===== src/rtl/poci_burst_serializer.sv =====
// POCI readout engine: snapshots a register word by address and shifts it out on sclk,
// with multi-word bursts, address auto-increment/wrap and selectable bit order.
module poci_burst_serializer #(
  parameter int WIDTH    = 8,
  parameter int NUM_REGS = 59,
  parameter int ADDR_W   = 8,
  parameter int LEN_W    = 8,
  parameter bit AUTO_INC = 1'b1
) (
  input  logic                      sclk,
  input  logic                      rstn,
  input  logic                      start,
  input  logic [ADDR_W-1:0]         start_addr,
  input  logic [LEN_W-1:0]          burst_len,
  input  logic                      msb_first,
  input  logic [NUM_REGS*WIDTH-1:0] reg_bank,
  output logic                      serial_out,
  output logic                      busy,
  output logic                      word_done,
  output logic [ADDR_W-1:0]         cur_addr
);

  // state | meaning
  // IDLE  | no burst; outputs held at 0, waiting for start with burst_len != 0
  // SHIFT | presenting bits of the snapshot word, one per sclk

  localparam int CNT_W = (WIDTH > 1) ? $clog2(WIDTH) : 1;
  localparam logic [CNT_W-1:0] LAST_BIT = CNT_W'(WIDTH - 1);

  typedef enum logic {IDLE, SHIFT} state_t;

  state_t            state, state_n;
  logic [WIDTH-1:0]  shreg, shreg_n;
  logic [CNT_W-1:0]  bit_cnt, bit_cnt_n, bit_cnt_inc;
  logic [LEN_W-1:0]  words_left, words_left_n;
  logic              order, order_n;
  logic              serial_n, busy_n, word_done_n;
  logic [ADDR_W-1:0] cur_addr_n, next_addr, load_addr;
  logic [WIDTH-1:0]  sel_data;

  assign bit_cnt_inc = bit_cnt + 1'b1;

  always_comb begin
    next_addr = cur_addr;
    if (AUTO_INC) begin
      if (cur_addr == '0 || cur_addr >= ADDR_W'(NUM_REGS))
        next_addr = ADDR_W'(1);
      else
        next_addr = cur_addr + 1'b1;
    end
  end

  assign load_addr = (state == IDLE) ? start_addr : next_addr;

  // Out-of-range and reserved addresses read as zero.
  always_comb begin
    sel_data = '0;
    for (int i = 1; i <= NUM_REGS; i++)
      if (load_addr == ADDR_W'(i))
        sel_data = reg_bank[(i-1)*WIDTH +: WIDTH];
  end

  always_comb begin
    state_n      = state;
    shreg_n      = shreg;
    bit_cnt_n    = bit_cnt;
    words_left_n = words_left;
    order_n      = order;
    serial_n     = serial_out;
    busy_n       = busy;
    word_done_n  = word_done;
    cur_addr_n   = cur_addr;
    unique case (state)
      IDLE: begin
        if (start && burst_len != '0) begin
          state_n      = SHIFT;
          cur_addr_n   = start_addr;
          words_left_n = burst_len;
          order_n      = msb_first;
          serial_n     = msb_first ? sel_data[WIDTH-1] : sel_data[0];
          shreg_n      = msb_first ? (sel_data << 1) : (sel_data >> 1);
          bit_cnt_n    = '0;
          word_done_n  = (WIDTH == 1);
          busy_n       = 1'b1;
        end
      end
      SHIFT: begin
        if (bit_cnt == LAST_BIT) begin
          if (words_left > LEN_W'(1)) begin
            words_left_n = words_left - 1'b1;
            cur_addr_n   = next_addr;
            serial_n     = order ? sel_data[WIDTH-1] : sel_data[0];
            shreg_n      = order ? (sel_data << 1) : (sel_data >> 1);
            bit_cnt_n    = '0;
            word_done_n  = (WIDTH == 1);
          end else begin
            state_n      = IDLE;
            words_left_n = '0;
            shreg_n      = '0;
            bit_cnt_n    = '0;
            serial_n     = 1'b0;
            busy_n       = 1'b0;
            word_done_n  = 1'b0;
            cur_addr_n   = '0;
          end
        end else begin
          bit_cnt_n   = bit_cnt_inc;
          serial_n    = order ? shreg[WIDTH-1] : shreg[0];
          shreg_n     = order ? (shreg << 1) : (shreg >> 1);
          word_done_n = (bit_cnt_inc == LAST_BIT);
        end
      end
      default: state_n = IDLE;
    endcase
  end

  always_ff @(posedge sclk or negedge rstn) begin
    if (!rstn) begin
      state      <= IDLE;
      shreg      <= '0;
      bit_cnt    <= '0;
      words_left <= '0;
      order      <= 1'b0;
      serial_out <= 1'b0;
      busy       <= 1'b0;
      word_done  <= 1'b0;
      cur_addr   <= '0;
    end else begin
      state      <= state_n;
      shreg      <= shreg_n;
      bit_cnt    <= bit_cnt_n;
      words_left <= words_left_n;
      order      <= order_n;
      serial_out <= serial_n;
      busy       <= busy_n;
      word_done  <= word_done_n;
      cur_addr   <= cur_addr_n;
    end
  end

endmodule


===== config.mk =====
export PLATFORM = asap7
export DESIGN_NAME = poci_burst_serializer
export DESIGN_NICKNAME = d
export VERILOG_FILES = /design/src/rtl/poci_burst_serializer.sv
export SDC_FILE = /design/constraint.sdc
export NUM_CORES = 1
export LEC_CHECK = 0
export ABC_CLOCK_PERIOD_IN_PS = 800
export CAP_MARGIN = 30
export CORE_AREA = 0.8 0.8 16.6 16.8
export CORNER = WC
export DETAILED_ROUTE_END_ITERATION = 6
export DIE_AREA = 0 0 17.4 17.6
export DONT_BUFFER_PORTS = 1
export GPL_TIMING_DRIVEN = 0
export HOLD_SLACK_MARGIN = 10.0
export MAX_ROUTING_LAYER = M5
export PLACE_DENSITY = 0.67
export SLEW_MARGIN = 0
export SYNTH_ARGS = -nofsm -noshare
export SYNTH_HDL_FRONTEND = slang
export SYNTH_SLANG_ARGS = --single-unit

===== constraint.sdc =====
# times in ps, capacitances in fF
create_clock -name sclk -period 800 [get_ports sclk]
set_input_delay 40 -clock sclk [delete_from_list [all_inputs] [get_ports sclk]]
set_output_delay 40 -clock sclk [all_outputs]
set_load 0.5 [all_outputs]

# Word level (Yosys, flattened, before mapping)
# Index checks and enable logic that the tools add are counted.
[totals] regBits=32 input_bits=492
[classes] order_cmp=2 reduce_logical=7 n_bitwise=1 n_addsub=3 n_eq_ne=64 n_mux=97
[ops] op="8-bit two-way mux" n=73
[ops] op="8-bit by 6-bit == test with 1-bit output (second input constant)" n=28
[ops] op="8-bit by 5-bit == test with 1-bit output (second input constant)" n=16
[ops] op="8-bit by 4-bit == test with 1-bit output (second input constant)" n=8
[ops] op="8-bit case mux with 2 select lines" n=3
[ops] op="8-bit by 3-bit == test with 1-bit output (second input constant)" n=4
[ops] op="8-bit by 2-bit == test with 1-bit output (second input constant)" n=2
[ops] op="1-bit two-way mux" n=14
[ops] op="8-bit by 1-bit adder with 8-bit output (second input constant)" n=1
[ops] op="8-bit by 1-bit == test with 1-bit output (second input constant)" n=1
[ops] op="8-bit by 6-bit greater-or-equal comparator with 1-bit output (second input constant)" n=1
[ops] op="8-bit by 1-bit > comparator with 1-bit output (second input constant)" n=1
[ops] op="8-bit logical NOT" n=1
[ops] op="1-bit case mux with 2 select lines" n=4
[ops] op="8-bit nonzero test" n=1
[ops] op="8-bit by 1-bit subtractor with 8-bit output (second input constant)" n=1
[ops] op="3-bit == test (second input constant)" n=2
[ops] op="3-bit two-way mux" n=2
[ops] op="3-bit case mux with 2 select lines" n=1
[ops] op="2-bit by 1-bit != test with 1-bit output (second input constant)" n=2
[ops] op="2-bit AND reduction" n=2
[ops] op="3-bit by 1-bit adder with 3-bit output (second input constant)" n=1
[ops] op="3-bit AND reduction" n=1
[ops] op="2-bit != test (second input constant)" n=1
[ops] op="3 further kinds" n=3

# Depth between registers and ports, before layout
# Gate-level depths: netlist of the first run.
[logic_depth] depth_word=68 depth_mapped=17 ltp_nobuf=12

# Worst setup path after synthesis of the first run
# Ideal clock, no wire load.
[synth_path] path_kind="register to register" from="reg cur_addr[0]" to="reg shreg[4]" arrival_ps=776.4 stages_incl_launch_ff=16 path_buffers=3 t_required_ps=786.2 slack_ps=9.9 path_cell_list="DFFASRHQNx1 -> BUFx6f -> OAI21x1 -> AOI21x1 -> BUFx3 -> AO21x1 -> BUFx3 -> AND4x1 -> AND2x2 -> AO32x1 -> OR5x1 -> OR4x1 -> OR4x1 -> OA211x2 -> OA21x2 -> OR4x1"
[synth_via] elab_chain_len=68 elab_cells_between_ends=130 classes_between="add/sub (1); order compare (1); eq/ne (59); mux (67); reduce/logical (2)"
[synth_rtl] element="start: declaration" line="20" source="output logic [ADDR_W-1:0] cur_addr"
[synth_rtl] element="start signal: assignment" line="137" source="cur_addr <= cur_addr_n;"
[synth_rtl] element="8-bit by 6-bit greater-or-equal comparator with 1-bit output / 8-bit logical NOT (equally long branches)" line="46" source="if (cur_addr == '0 || cur_addr >= ADDR_W'(NUM_REGS))"
[synth_rtl] element="1-bit logical OR" line="46"
[synth_rtl] element="8-bit two-way mux *" line="46"
[synth_rtl] element="8-bit two-way mux *" line="53" source="assign load_addr = (state == IDLE) ? start_addr : next_addr;"
[synth_rtl] element="8-bit by 1-bit == test with 1-bit output" line="59" source="if (load_addr == ADDR_W'(i))"
[synth_rtl] element="8-bit two-way mux (58 in a row)" line="59"
[synth_rtl] element="8-bit two-way mux *" line="59"
[synth_rtl] element="8-bit two-way mux" line="93" source="shreg_n = order ? (sel_data << 1) : (sel_data >> 1);"
[synth_rtl] element="8-bit two-way mux" line="89" source="if (words_left > LEN_W'(1)) begin"
[synth_rtl] element="8-bit two-way mux" line="88" source="if (bit_cnt == LAST_BIT) begin"
[synth_rtl] element="8-bit case mux with 2 select lines *" line="73" source="unique case (state)"
[synth_rtl] element="end signal: assignment" line="130" source="shreg <= shreg_n;"
[synth_rtl] element="end: declaration" line="33" source="logic [WIDTH-1:0] shreg, shreg_n;"
# Mark *: on every way between the ends. The rest lies on a longest branch, timed or not. The select of a mux whose other input is x is not followed.
# A chain may end at the register's enable or synchronous reset.

# Final worst setup path of the first run
[layout_path] from="reg cur_addr[0]" to="reg shreg[1]"
# Same word-level chain as after synthesis.

==> impl_summary.md, run 1 <==
Run status
The run finished, with violations left. The final reports fail on setup timing.

Routing
The violation count after the first detailed-routing iteration is 529. The via total after detailed routing is approximately 12000. The routed wire length per instance is 5.379 um. After detailed routing, the number of vias per cell comes to ~11. The total wirelength of the detailed-routed design is about 5.7 mm. The first detailed-routing pass took 5 iterations. In this run the remaining antenna-violating nets after routing total 0. In the routed design, unresolved DRC markers number 0.

Clock tree
The later-pin clock latency in the skew report is just over 80 ps. The number of CTS-inserted buffers is 5. The clock passes through at most 2 buffers. The H-tree was split into 2 levels.

The buffer type at the clock tree root is BUFx4. For this design, the sink count on the clock tree is 32. TritonCTS built the clock tree. The clock-pin slew on the worst setup and hold paths is between 30 and 40 ps.

Worst setup path
The setup path with the least slack is of type flop to flop. The maximum fanout along the worst path is 7. The cell with the largest stage delay on the worst path is DFFASRHQNx1. STA classifies the critical path endpoint as a flop. The critical path data required time is between 800 and 900 ps. The arrival time of the worst setup path is 946 ps. The delay of the slowest cell on the worst path is slightly below 100 ps. Walking the worst path, the cells encountered are BUFx6f -> OAI21x1 -> AOI21x1 -> BUFx6f -> AO21x1 -> BUFx6f -> AND4x2 -> BUFx3 -> AO32x1 -> OR5x1 -> OR4x1 -> AO21x1 -> AO221x1 -> AO221x1 -> AO221x1 -> OA21x2. The kind of cell with the highest combined delay on the critical path is compound AO/OA/AOI/OAI gates. The total buffers and inverters traversed by the critical path is 4.

The worst setup path is launched from a flop.

Floorplan
The die width is ~17 um. The total I/O pin count is approximately 500. In this run the standard cell core region covers between 200 and 300 um^2.

The die covers approximately 300 um^2. The row count is just under 60. The effective utilization at floorplan is a little under two fifths. The die is approximately 18 um tall.

Synthesis
Summing the sequential cell areas from Yosys gives 12.64% of the chip area. The post-synthesis register bit count is 32. The synthesized area is 95.95 um^2. The number of instances in the synthesized netlist is ~800. For this run, the number of Yosys warnings is 1. After synthesis, the share of flip-flops with an asynchronous set or reset is 100.0%.

The synthesized area per cell is about 0.12 um^2. The most used flip-flop cell after synthesis is DFFASRHQNx1. The post-synthesis cell type count is 44.

Global route
The first-pass GRT wire length is approximately 7.5 mm. The largest net degree at the start of global routing is 33. Global routing consumed, on the M3 layer, between 30% and 40% of the routing resources. Global routing used 27.56% of the available tracks across all layers. For this run, global-route usage on M4 was measured as between 10% and 20%. Summed over all layers, the global routing overflow is 0. Global routing used 41.73% of the available M2 tracks. The via count of the first global-routing pass is roughly 11000.

The layer with the highest usage is M2.

Final layout
The number of antenna diodes in the final layout is 0. The layout net count is around 1400. The count of filler cells inserted in the layout is about 1300. The post-route netlist has 40.82% of its cells at a drive strength greater than 1. The area growth from synthesis to layout is 16.33%.

Timing
Setup violations remaining at the end of the flow were counted as 9. The number of max-slew violations in the final report is 0. The post-route clock skew is roughly 5.9 ps. The final period demand of the worst path is about 870 ps. Setup repair after global routing could not meet its margin everywhere. The maximum frequency from static timing analysis is about 1100 MHz. The final count of hold timing violations is 0. The normalized max-slew margin is between 30 and 40%. The setup slack of the critical path after layout is -71.76 ps. For the pin with the worst max-slew slack, the measured transition is around 220 ps. In the final timing run, aggregate negative setup slack is -498.2 ps. After layout, the worst path uses 109.0% of the clock period.

Placed design
The global placer's final weighted congestion is about 0.81. The count of buffers added on input and output ports is 0. The HPWL after detailed placement is roughly 4.5 mm.

Run
Across the run, the number of max-cap violations was 0.

Hold path
The min-delay analysis places its worst path in the category primary input to flop.
## final cells by class
cell class                      count  area (um^2)  area share, %
Multi-Input combinational cell    666        76.56          68.59
Sequential cell                    32        12.13          10.87
Buffer                             92        8.821          7.902
Timing Repair Buffer               82        6.794          6.087
Tap cell                          118        3.441          3.083
Inverter                           36        1.604          1.437
Tie cell                           32        1.400          1.254
Clock buffer                        6       0.7144         0.6400
Clock inverter                      2       0.1604         0.1437
## cells by family (layout without fill, tap and decap cells)
logic type,Yosys count,in the layout,share of synthesized area [%]
other cells,1,32,0.04559
flops,32,32,12.64
buf+inv,128,218,9.208
compound gates,410,410,52.45
simple gates,250,253,25.12
xor+xnor,3,3,0.5318
## stage by stage
step	cell area (um^2)	hold slack [ps]	worst slack, ps	utilization, %	instances
finish	111.6	14.71	-71.76	44.44	1066
global route	111.6	13.06	-77.12	44.44	1066
floorplan	97.31	11.75	9.871	-	855
global placement	100.7	12.80	-130.0	40.11	973
detailed placement	100.7	12.77	-141.6	40.11	973
CTS	109.6	14.68	-51.14	43.65	1056
## flip-flops by register name, summed over array words and instances, names as in the netlist
| register | count |
|---|---|
| bit_cnt | 3 |
| busy | 1 |
| cur_addr | 8 |
| order | 1 |
| serial_out | 1 |
| shreg | 8 |
| state | 1 |
| word_done | 1 |
| words_left | 8 |
## worst paths after layout
check                                                 end                    start  slack, ps  depth (start not counted)
worst max-delay path                 shreg[1]$_DFFE_PN0P_  cur_addr[0]$_DFFE_PN0P_        -72                         16
worst min-delay path            words_left[4]$_DFFE_PN0P_             burst_len[4]         15                          3
worst max register to register       shreg[1]$_DFFE_PN0P_  cur_addr[0]$_DFFE_PN0P_        -72                         16
worst min register to register     bit_cnt[2]$_DFFE_PN0P_   bit_cnt[2]$_DFFE_PN0P_         97                          1
max in group asynchronous            shreg[4]$_DFFE_PN0P_                     rstn        729                          2
min in group asynchronous         cur_addr[1]$_DFFE_PN0P_                     rstn         20                          2
## placed cells by master (no fill, tap or decap), types with 9 or more instances in the layout
master,Yosys,final
AND2x2,49,40
AND2x4,5,16
AND3x1,43,38
AND4x1,24,16
AND5x1,21,20
AO21x1,45,44
AO221x1,56,56
AO22x1,10,10
AO32x1,140,139
AO33x2,15,15
AOI21x1,18,18
BUFx2,75,99
BUFx3,11,42
BUFx4f,2,11
BUFx6f,4,20
DFFASRHQNx1,32,32
INVx1,35,35
NAND2x1,30,30
NOR2x1,10,10
OA211x2,18,18
OA21x2,61,61
OA31x2,9,9
OAI21x1,9,9
OR3x1,16,16
OR4x1,29,29
OR5x1,10,10
TIEHIx1,1,32
## cells in the mapped netlist (4+ instances only)
cell | n | area [um^2]
OAI21x1 | 9 | 1.050
INVx1 | 35 | 1.531
OA21x2 | 61 | 6.226
NAND2x1 | 30 | 2.624
AO221x1 | 56 | 8.165
AND3x1 | 43 | 3.762
BUFx2 | 75 | 5.468
OA211x2 | 18 | 2.100
OA31x2 | 9 | 1.968
OR2x2 | 8 | 0.6998
BUFx6f | 4 | 0.5832
AO211x2 | 4 | 0.9331
OR5x1 | 10 | 1.166
AND2x4 | 5 | 0.7290
OR4x1 | 29 | 2.960
AO22x1 | 10 | 1.312
NOR2x1 | 10 | 0.8748
AOI21x1 | 18 | 2.100
BUFx3 | 11 | 0.9623
AO21x1 | 45 | 3.937
AO32x1 | 140 | 16.33
DFFASRHQNx1 | 32 | 12.13
AO33x2 | 15 | 2.187
AND2x2 | 49 | 4.287
AND5x1 | 21 | 2.449
AND4x1 | 24 | 2.449
OA22x2 | 6 | 0.8748
OR3x1 | 16 | 1.400
## layer usage
layer  routed length (um)  part of all wire (%)
M2                   1539                    27
M6                      0                     0
M3                   2362                    41
M5                    591                    10
M4                   1241                    22
M7                      0                     0
## worst register-to-register path: cells and delay by family (launching register included)
kind / cells / stage delay, ps
AOI/OAI and AO/OA: 9 / 400
and+or+nand+nor: 3 / 210
buffers and inverters: 4 / 155
DFF: 1 / 99
## repair_timing
item                                   4_1_cts  5_1_grt
hold buffers                                17        0
setup endpoints to repair                    9        9
cloned                                       4        1
pin swaps                                   39       26
resized for setup                           74       34
endpoints found under the hold margin       45        0
setup buffers                               54        9
Power of run 1 is not shown: default switching activity piles up to over one toggle a cycle in this logic, so the estimate is an artifact.
==> run 2, diff against run 1 <==
Settings changed: CORE_AREA 0.8 0.8 16.6 16.8 to 1 1 16.4 16.6, PLACE_DENSITY 0.67 to 0.7.
==> run 2 against run 1 <==
  * The run still ends with setup timing unresolved
  * Non-clock buffer count fell by 31
  * Sequential share of layout area rose by 0.28 points
  * Register-to-register slack improved by 11 ps
  * Setup slack improved by 11 ps
  * Hold slack improved by 2.0 ps
  * Via count barely moved
  * Routed wire length fell by 0.28%
  * Global-route usage fell by 0.24 points
  * Die area did not move
  * Critical path depth did not move
  * Cell count fell by 3.3%
  * Sequential cell count did not move
  * Highest routed layer unchanged
==> impl_summary.md, run 2 (synthesis gave the netlist of run 1 again) <==
Hold path
The tightest min-delay check is of the primary input to flop type.

Run status
The final reports fail on setup timing. The run finished, with violations left.

Routing
The routed wire length per instance came to 5.546 um (+3.1%). The length of the first detailed-routing pass in iterations was 7 (+2). The violation count after the first detailed-routing iteration was 476 (-10%). The number of remaining DRC errors came to 0 (unchanged).

The via count normalized by instance count was 11.81 (+3.3%). The via total after detailed routing came to 12170 (-0.090%). The number of nets with antenna violations after detailed routing came to 0 (unchanged). The total wirelength of the detailed-routed design was 5.718 mm (-0.28%).

Final layout
The layout net count is 1408 (-2.2%). The most common library cell in the layout ignoring fill and taps is AO32x1. The number of antenna diodes is 0 (unchanged).

In the layout the commonest cells are AO32x1, BUFx2, OA21x2. In the final layout, the registers with the most flip-flops are cur_addr (8), shreg (8), words_left (8). From synthesis to final layout, the design area changed by 13.42%.

The final instance count without filler cells is 1031 (-3.3%). The fraction of final layout cells sized beyond drive strength 1 was 38.71% (-2.1 points).

Worst setup path
The delay of the slowest cell on the worst path is 104 ps (+5 ps). The total buffers and inverters traversed by the critical path came to 4 (unchanged). The maximum fanout along the worst path is 10 (+3). The arrival time of the worst setup path is 935 ps (-11 ps). The critical path data required time was 874 ps (about the same). The path type of the worst setup path is flop to flop.

On the critical path the largest part of the delay comes from compound AO/OA/AOI/OAI gates. Traced cell by cell, the critical path runs through BUFx3 -> BUFx3 -> OR3x1 -> AND3x1 -> AO22x2 -> BUFx4f -> AND2x2 -> BUFx3 -> AO32x1 -> OA31x2 -> OR4x1 -> AO21x1 -> AO21x1 -> AO221x1 -> AO32x1 -> OA21x2. The kind of start point of the critical path is a flop. STA classifies the critical path endpoint as a flop.

The most frequent cell on the critical path is BUFx3. The slowest stage of the critical path is the DFFASRHQNx1 cell.

Floorplan
The total I/O pin count is 503 (unchanged). The overall die height was 17.60 um (unchanged). The row count is 57 (-3.4%). The die width is 17.40 um (unchanged). The floorplan die area is 306.2 um^2 (unchanged). The effective utilization at floorplan is 40.65% (+2.5 points). The core box area came to 236.0 um^2 (-6.0%).

Global route
M2 is the most crowded layer. The M2 track utilization from global routing is 40.60% (-1.1 points). The first-pass GRT wire length is 7.457 mm (about the same). The M3 demand-to-capacity share in global routing is 39.73% (+0.43 points). The total congestion overflow is 0 (unchanged). The total routing resource utilization after global routing is 27.31% (-0.24 points).

The M4 track demand over resource in global routing came to 12.54% (-0.97 points). The via count of the first global-routing pass is 10430 (-1.9%). The largest net degree at the start of global routing is 33 (unchanged).

Timing
The final count of hold timing violations is 0 (unchanged). The normalized max-slew margin is 30.24% (-0.54 points). The number of setup violations in the final report is 9 (unchanged). The setup slack of the critical path after layout is -61.06 ps (+10.70 ps). The actual slew at the worst max-slew pin was 223.2 ps (+1.713 ps). Setup repair after global routing could not meet its margin everywhere.

The period utilization came to 107.6% (-1.3 points). The final period demand of the worst path is 861.1 ps (-10.70 ps). The number of max-slew violations in the final report was 0 (unchanged).

The maximum frequency from static timing analysis is 1161 MHz (+1.2%). The post-route clock skew is 4.921 ps (-1.014 ps).

Placed design
The global placer's final weighted congestion is 0.8415 (+3.3%). The HPWL after detailed placement is 4.551 mm (+1.2%). The number of cells after detailed placement was 969 (-0.41%). The count of buffers inserted at the top-level ports came to 0 (unchanged).

Clock tree
The later-pin clock latency in the skew report is 80 ps (-2 ps). The CTS tree is done. The number of CTS-inserted buffers was 5 (unchanged). The buffer type at the clock tree root is BUFx4. The clock sink total is 32 (unchanged). The maximum root-to-sink buffer count came to 2 (unchanged). The number of H-tree levels is 2 (unchanged). The clock-pin slew on the worst setup and hold paths was 33 ps (-3 ps).

Run
The max-cap check violation count is 0 (unchanged).
-- run 2: cell count changes in the layout (fill, tap and decap cells not counted), sizes merged --
cell / delta
AND2: +1
BUF: -30
INV: -1
AND3: -1
-- run 2: final cells by class --
class                      instances  area (um^2)
sequential                        32        12.13
multi-input combinational        666        76.55
clock buffer                       7       0.8602
timing repair buffer              52        4.389
tie                               32        1.400
buffer                            91        8.500
tap                              114        3.324
fill                            1241        127.2
inverter                          36        1.604
clock inverter                     1      0.07290
-- run 2: timing repair --
action	4_1_cts	5_1_grt
resized for setup	70	14
hold buffers	17	0
gates cloned	5	0
pin swaps	36	13
setup buffers	32	1
endpoints found under the setup margin	9	9
endpoints found under the hold margin	45	0
-- run 2: final timing paths --
| check | start | endpoint | slack (ps) | cells past startpoint |
|---|---|---|---|---|
| max | cur_addr[1]$_DFFE_PN0P_ | shreg[0]$_DFFE_PN0P_ | -61 | 16 |
| min | burst_len[4] | words_left[4]$_DFFE_PN0P_ | 17 | 3 |
| max reg2reg | cur_addr[1]$_DFFE_PN0P_ | shreg[0]$_DFFE_PN0P_ | -61 | 16 |
| min reg2reg | bit_cnt[2]$_DFFE_PN0P_ | bit_cnt[2]$_DFFE_PN0P_ | 96 | 1 |
| max in group asynchronous | rstn | serial_out$_DFFE_PN0P_ | 729 | 2 |
| min in group asynchronous | rstn | words_left[6]$_DFFE_PN0P_ | 19 | 2 |
-- run 2: metrics by stage --
stage	setup TNS, ps	hold WS (ps)	setup slack (ps)	util [%]	cell area (um^2)
finish	-473.9	16.72	-61.06	46.11	108.8
global route	-559.0	15.29	-71.28	46.11	108.8
CTS	-362.1	16.83	-49.01	45.97	108.5
detailed placement	-1020	12.68	-133.3	42.64	100.6
global placement	-1010	12.75	-134.6	42.64	100.6
floorplan	0	11.75	9.871	-	97.31
-- run 2: routing by layer --
layer | part of all wire [%] | up-vias | wire (um)
M7 | 0 | - | 0
M5 | 11 | 0 | 632
M4 | 20 | 520 | 1156
M3 | 42 | 1940 | 2387
M2 | 27 | 6025 | 1541
M1 | - | 3686 | -
M6 | 0 | 0 | 0
-- run 2: worst reg2reg max path, stage by stage, from the launching register on --
cell         delay [ps]
DFFASRHQNx1         104
BUFx3                38
BUFx3                30
OR3x1                50
AND3x1               34
AO22x2               56
BUFx4f               47
AND2x2               51
BUFx3                53
AO32x1               59
OA31x2               39
OR4x1                68
AO21x1               40
AO21x1               41
AO221x1              59
AO32x1               50
OA21x2               37
Power of run 2 is left out for the same reason.
==> run 3, diff against run 2 <==
Settings changed: REMOVE_ABC_BUFFERS from default to 1.
==> run 3 against run 2 <==
  * Clock skew rose by 0.80 ps
  * Critical path type unchanged
  * Utilization increased by 2.1 points
  * Register-to-register slack worse by 12 ps
  * Critical path depth is 1 lower
  * Via count rose by 1.8%
  * Die area stayed put
  * The flow still finishes with violations (setup timing)
==> impl_summary.md, run 3 (synthesis gave the netlist of run 1 again) <==
Routing
The via count normalized by instance count is 11.54 (-2.3%). The routed wire length per instance came to 5.297 um (-4.5%). The number of remaining DRC errors is 0 (unchanged). The number of nets with antenna violations after detailed routing is 0 (unchanged). The length of the first detailed-routing pass in iterations came to 7 (unchanged). The via total after detailed routing is 12390 (+1.8%). The M3 wirelength from detailed routing is 2.395 mm (+0.34%). The highest metal layer used by the detailed router is M5. The M4 wire length is 1.240 mm (+7.3%). The violation count after the first detailed-routing iteration is 503 (+5.7%).

The routed length on M2 is 1.589 mm (+3.1%). The total wirelength of the detailed-routed design is 5.689 mm (-0.51%).

Final layout
The library cell used most frequently in the layout, excluding fill and tap cells, is AO32x1. The final instance count without filler cells is 1074 (+4.2%). The number of antenna diodes is 0 (unchanged).

The end-of-flow core utilization is 48.23% (+2.1 points). The area added between synthesis and finish is 18.63%. The largest registers in the layout are cur_addr (8), shreg (8), words_left (8). The count of filler cells inserted in the layout is 1224 (-1.4%). The layout net count is 1451 (+3.1%). Leaving out fill and tap cells, the most frequent cells in the layout are AO32x1, BUFx2, OA21x2. The fraction of final layout cells sized beyond drive strength 1 came to 41.98% (+3.3 points).

Timing
The post-route clock skew is 5.717 ps (+0.7956 ps). The final period demand of the worst path came to 873.0 ps (+11.92 ps). The setup slack of the critical path after layout is -72.98 ps (-11.92 ps). The maximum frequency from static timing analysis was 1146 MHz (-1.4%).

The normalized max-slew margin is 33.25% (+3.0 points). The number of max-slew violations in the final report was 0 (unchanged). The actual slew at the worst max-slew pin was 213.6 ps (-9.622 ps).

The number of setup violations in the final report came to 9 (unchanged). Setup repair after global routing could not meet its margin everywhere. The final count of hold timing violations is 0 (unchanged). The period utilization is 109.1% (+1.5 points).

Clock tree
The buffer type at the clock tree root is BUFx4. TritonCTS built the clock tree. The clock-pin slew on the worst setup and hold paths is 35 ps (+2 ps). The number of CTS-inserted buffers is 5 (unchanged).

The number of H-tree levels came to 2 (unchanged). The maximum root-to-sink buffer count is 2 (unchanged). The later-pin clock latency in the skew report was 82 ps (about the same).

The clock sink total came to 32 (unchanged).

Floorplan
The overall die height is 17.60 um (unchanged). The floorplan die area is 306.2 um^2 (unchanged). The core box area was 236.0 um^2 (unchanged). The row count is 57 (unchanged).

The die width is 17.40 um (unchanged). The effective utilization at floorplan was 40.65% (unchanged). The total I/O pin count is 503 (unchanged).

Global route
The first-pass GRT wire length was 7.418 mm (-0.52%). The largest net degree at the start of global routing is 33 (unchanged). The total routing resource utilization after global routing came to 26.86% (-0.45 points).

The via count of the first global-routing pass came to 10810 (+3.6%). The total congestion overflow came to 0 (unchanged).

Worst setup path
The type of element capturing the critical path is a flop. The maximum fanout along the worst path is 6 (-4). The arrival time of the worst setup path is 947 ps (+11 ps). The path type of the worst setup path is flop to flop. The critical path data required time came to 874 ps (about the same). The worst setup path is launched from a flop.

Placed design
The global placer's final weighted congestion is 0.7723 (-8.2%). The count of buffers inserted at the top-level ports is 0 (unchanged). The HPWL after detailed placement is 3.910 mm (-14%). The number of cells after detailed placement came to 889 (-8.3%).

Hold path
The class of the worst hold path is primary input to flop.

Run status
The checks that failed: setup timing. The flow ran to the end, but the final reports show violations.

Run
The max-cap check violation count is 0 (unchanged).
run 3: changes by cell type in the layout (fill, tap and decap cells not counted), moves of 3 or more:
cell and delta:
AO22x2 +3, AND3x4 +4, AND2x6 +6, AND4x1 -4, AND4x2 +8, BUFx2 +23, BUFx3 +11, BUFx4f -11
AND3x2 -3
run 3: what timing repair did:
item,CTS,global route
hold endpoints to repair,50,0
pin swaps,44,24
endpoints found under the setup margin,9,9
gates cloned,18,3
hold buffers,24,0
resized for setup,60,10
setup buffers,114,18
run 3: final cells by class:
| class | instances | area [um^2] | area share, % |
|---|---|---|---|
| Tie cell | 32 | 1.400 | 1.230 |
| Tap cell | 114 | 3.324 | 2.920 |
| Multi-Input combinational cell | 682 | 79.45 | 69.80 |
| Clock inverter | 2 | 0.1604 | 0.1409 |
| Sequential cell | 32 | 12.13 | 10.66 |
| Inverter | 36 | 1.589 | 1.396 |
| Timing Repair Buffer | 170 | 15.06 | 13.23 |
| Clock buffer | 6 | 0.7144 | 0.6276 |
run 3: metrics by stage:
| step | worst slack, ps | hold slack (ps) | TNS (ps) | cell area (um^2) |
|---|---|---|---|---|
| detailed placement | -264.0 | 12.68 | -2192 | 95.02 |
| finish | -72.98 | 16.76 | -549.2 | 113.8 |
| CTS | -42.71 | 16.52 | -308.0 | 111.6 |
| global route | -77.17 | 13.71 | -599.7 | 113.8 |
| global placement | -486.5 | 12.58 | -4188 | 93.38 |
| floorplan | -216.0 | 11.75 | -1838 | 90.06 |
run 3: worst paths after layout:
kind	from	endpoint	slack, ps	cells past startpoint
min in group asynchronous	rstn	words_left[1]$_DFFE_PN0P_	20	2
max reg2reg	cur_addr[0]$_DFFE_PN0P_	shreg[6]$_DFFE_PN0P_	-73	15
min reg2reg	bit_cnt[2]$_DFFE_PN0P_	bit_cnt[2]$_DFFE_PN0P_	94	1
min	start_addr[0]	cur_addr[0]$_DFFE_PN0P_	17	3
max	cur_addr[0]$_DFFE_PN0P_	shreg[6]$_DFFE_PN0P_	-73	15
max in group asynchronous	rstn	serial_out$_DFFE_PN0P_	733	2
run 3: critical path, stage by stage, from the launching register on:
cell         delay, ps
DFFASRHQNx1        111
BUFx3               42
OAI21x1             40
AO211x2             68
AOI221x1            49
BUFx3               53
BUFx6f              35
BUFx12f             29
AO33x2              61
OA21x2              37
OR5x1               71
OR4x1               73
AO221x1             52
OA211x2             52
OA21x2              38
OR3x1               45
run 3: layer usage:
metal,GRT usage [%],up-vias
M7,-,-
M6,-,0
M5,7.761,0
M4,12.30,460
M3,38.40,2072
M2,43.27,6054
M1,-,3803
Power of run 3 is left out for the same reason.
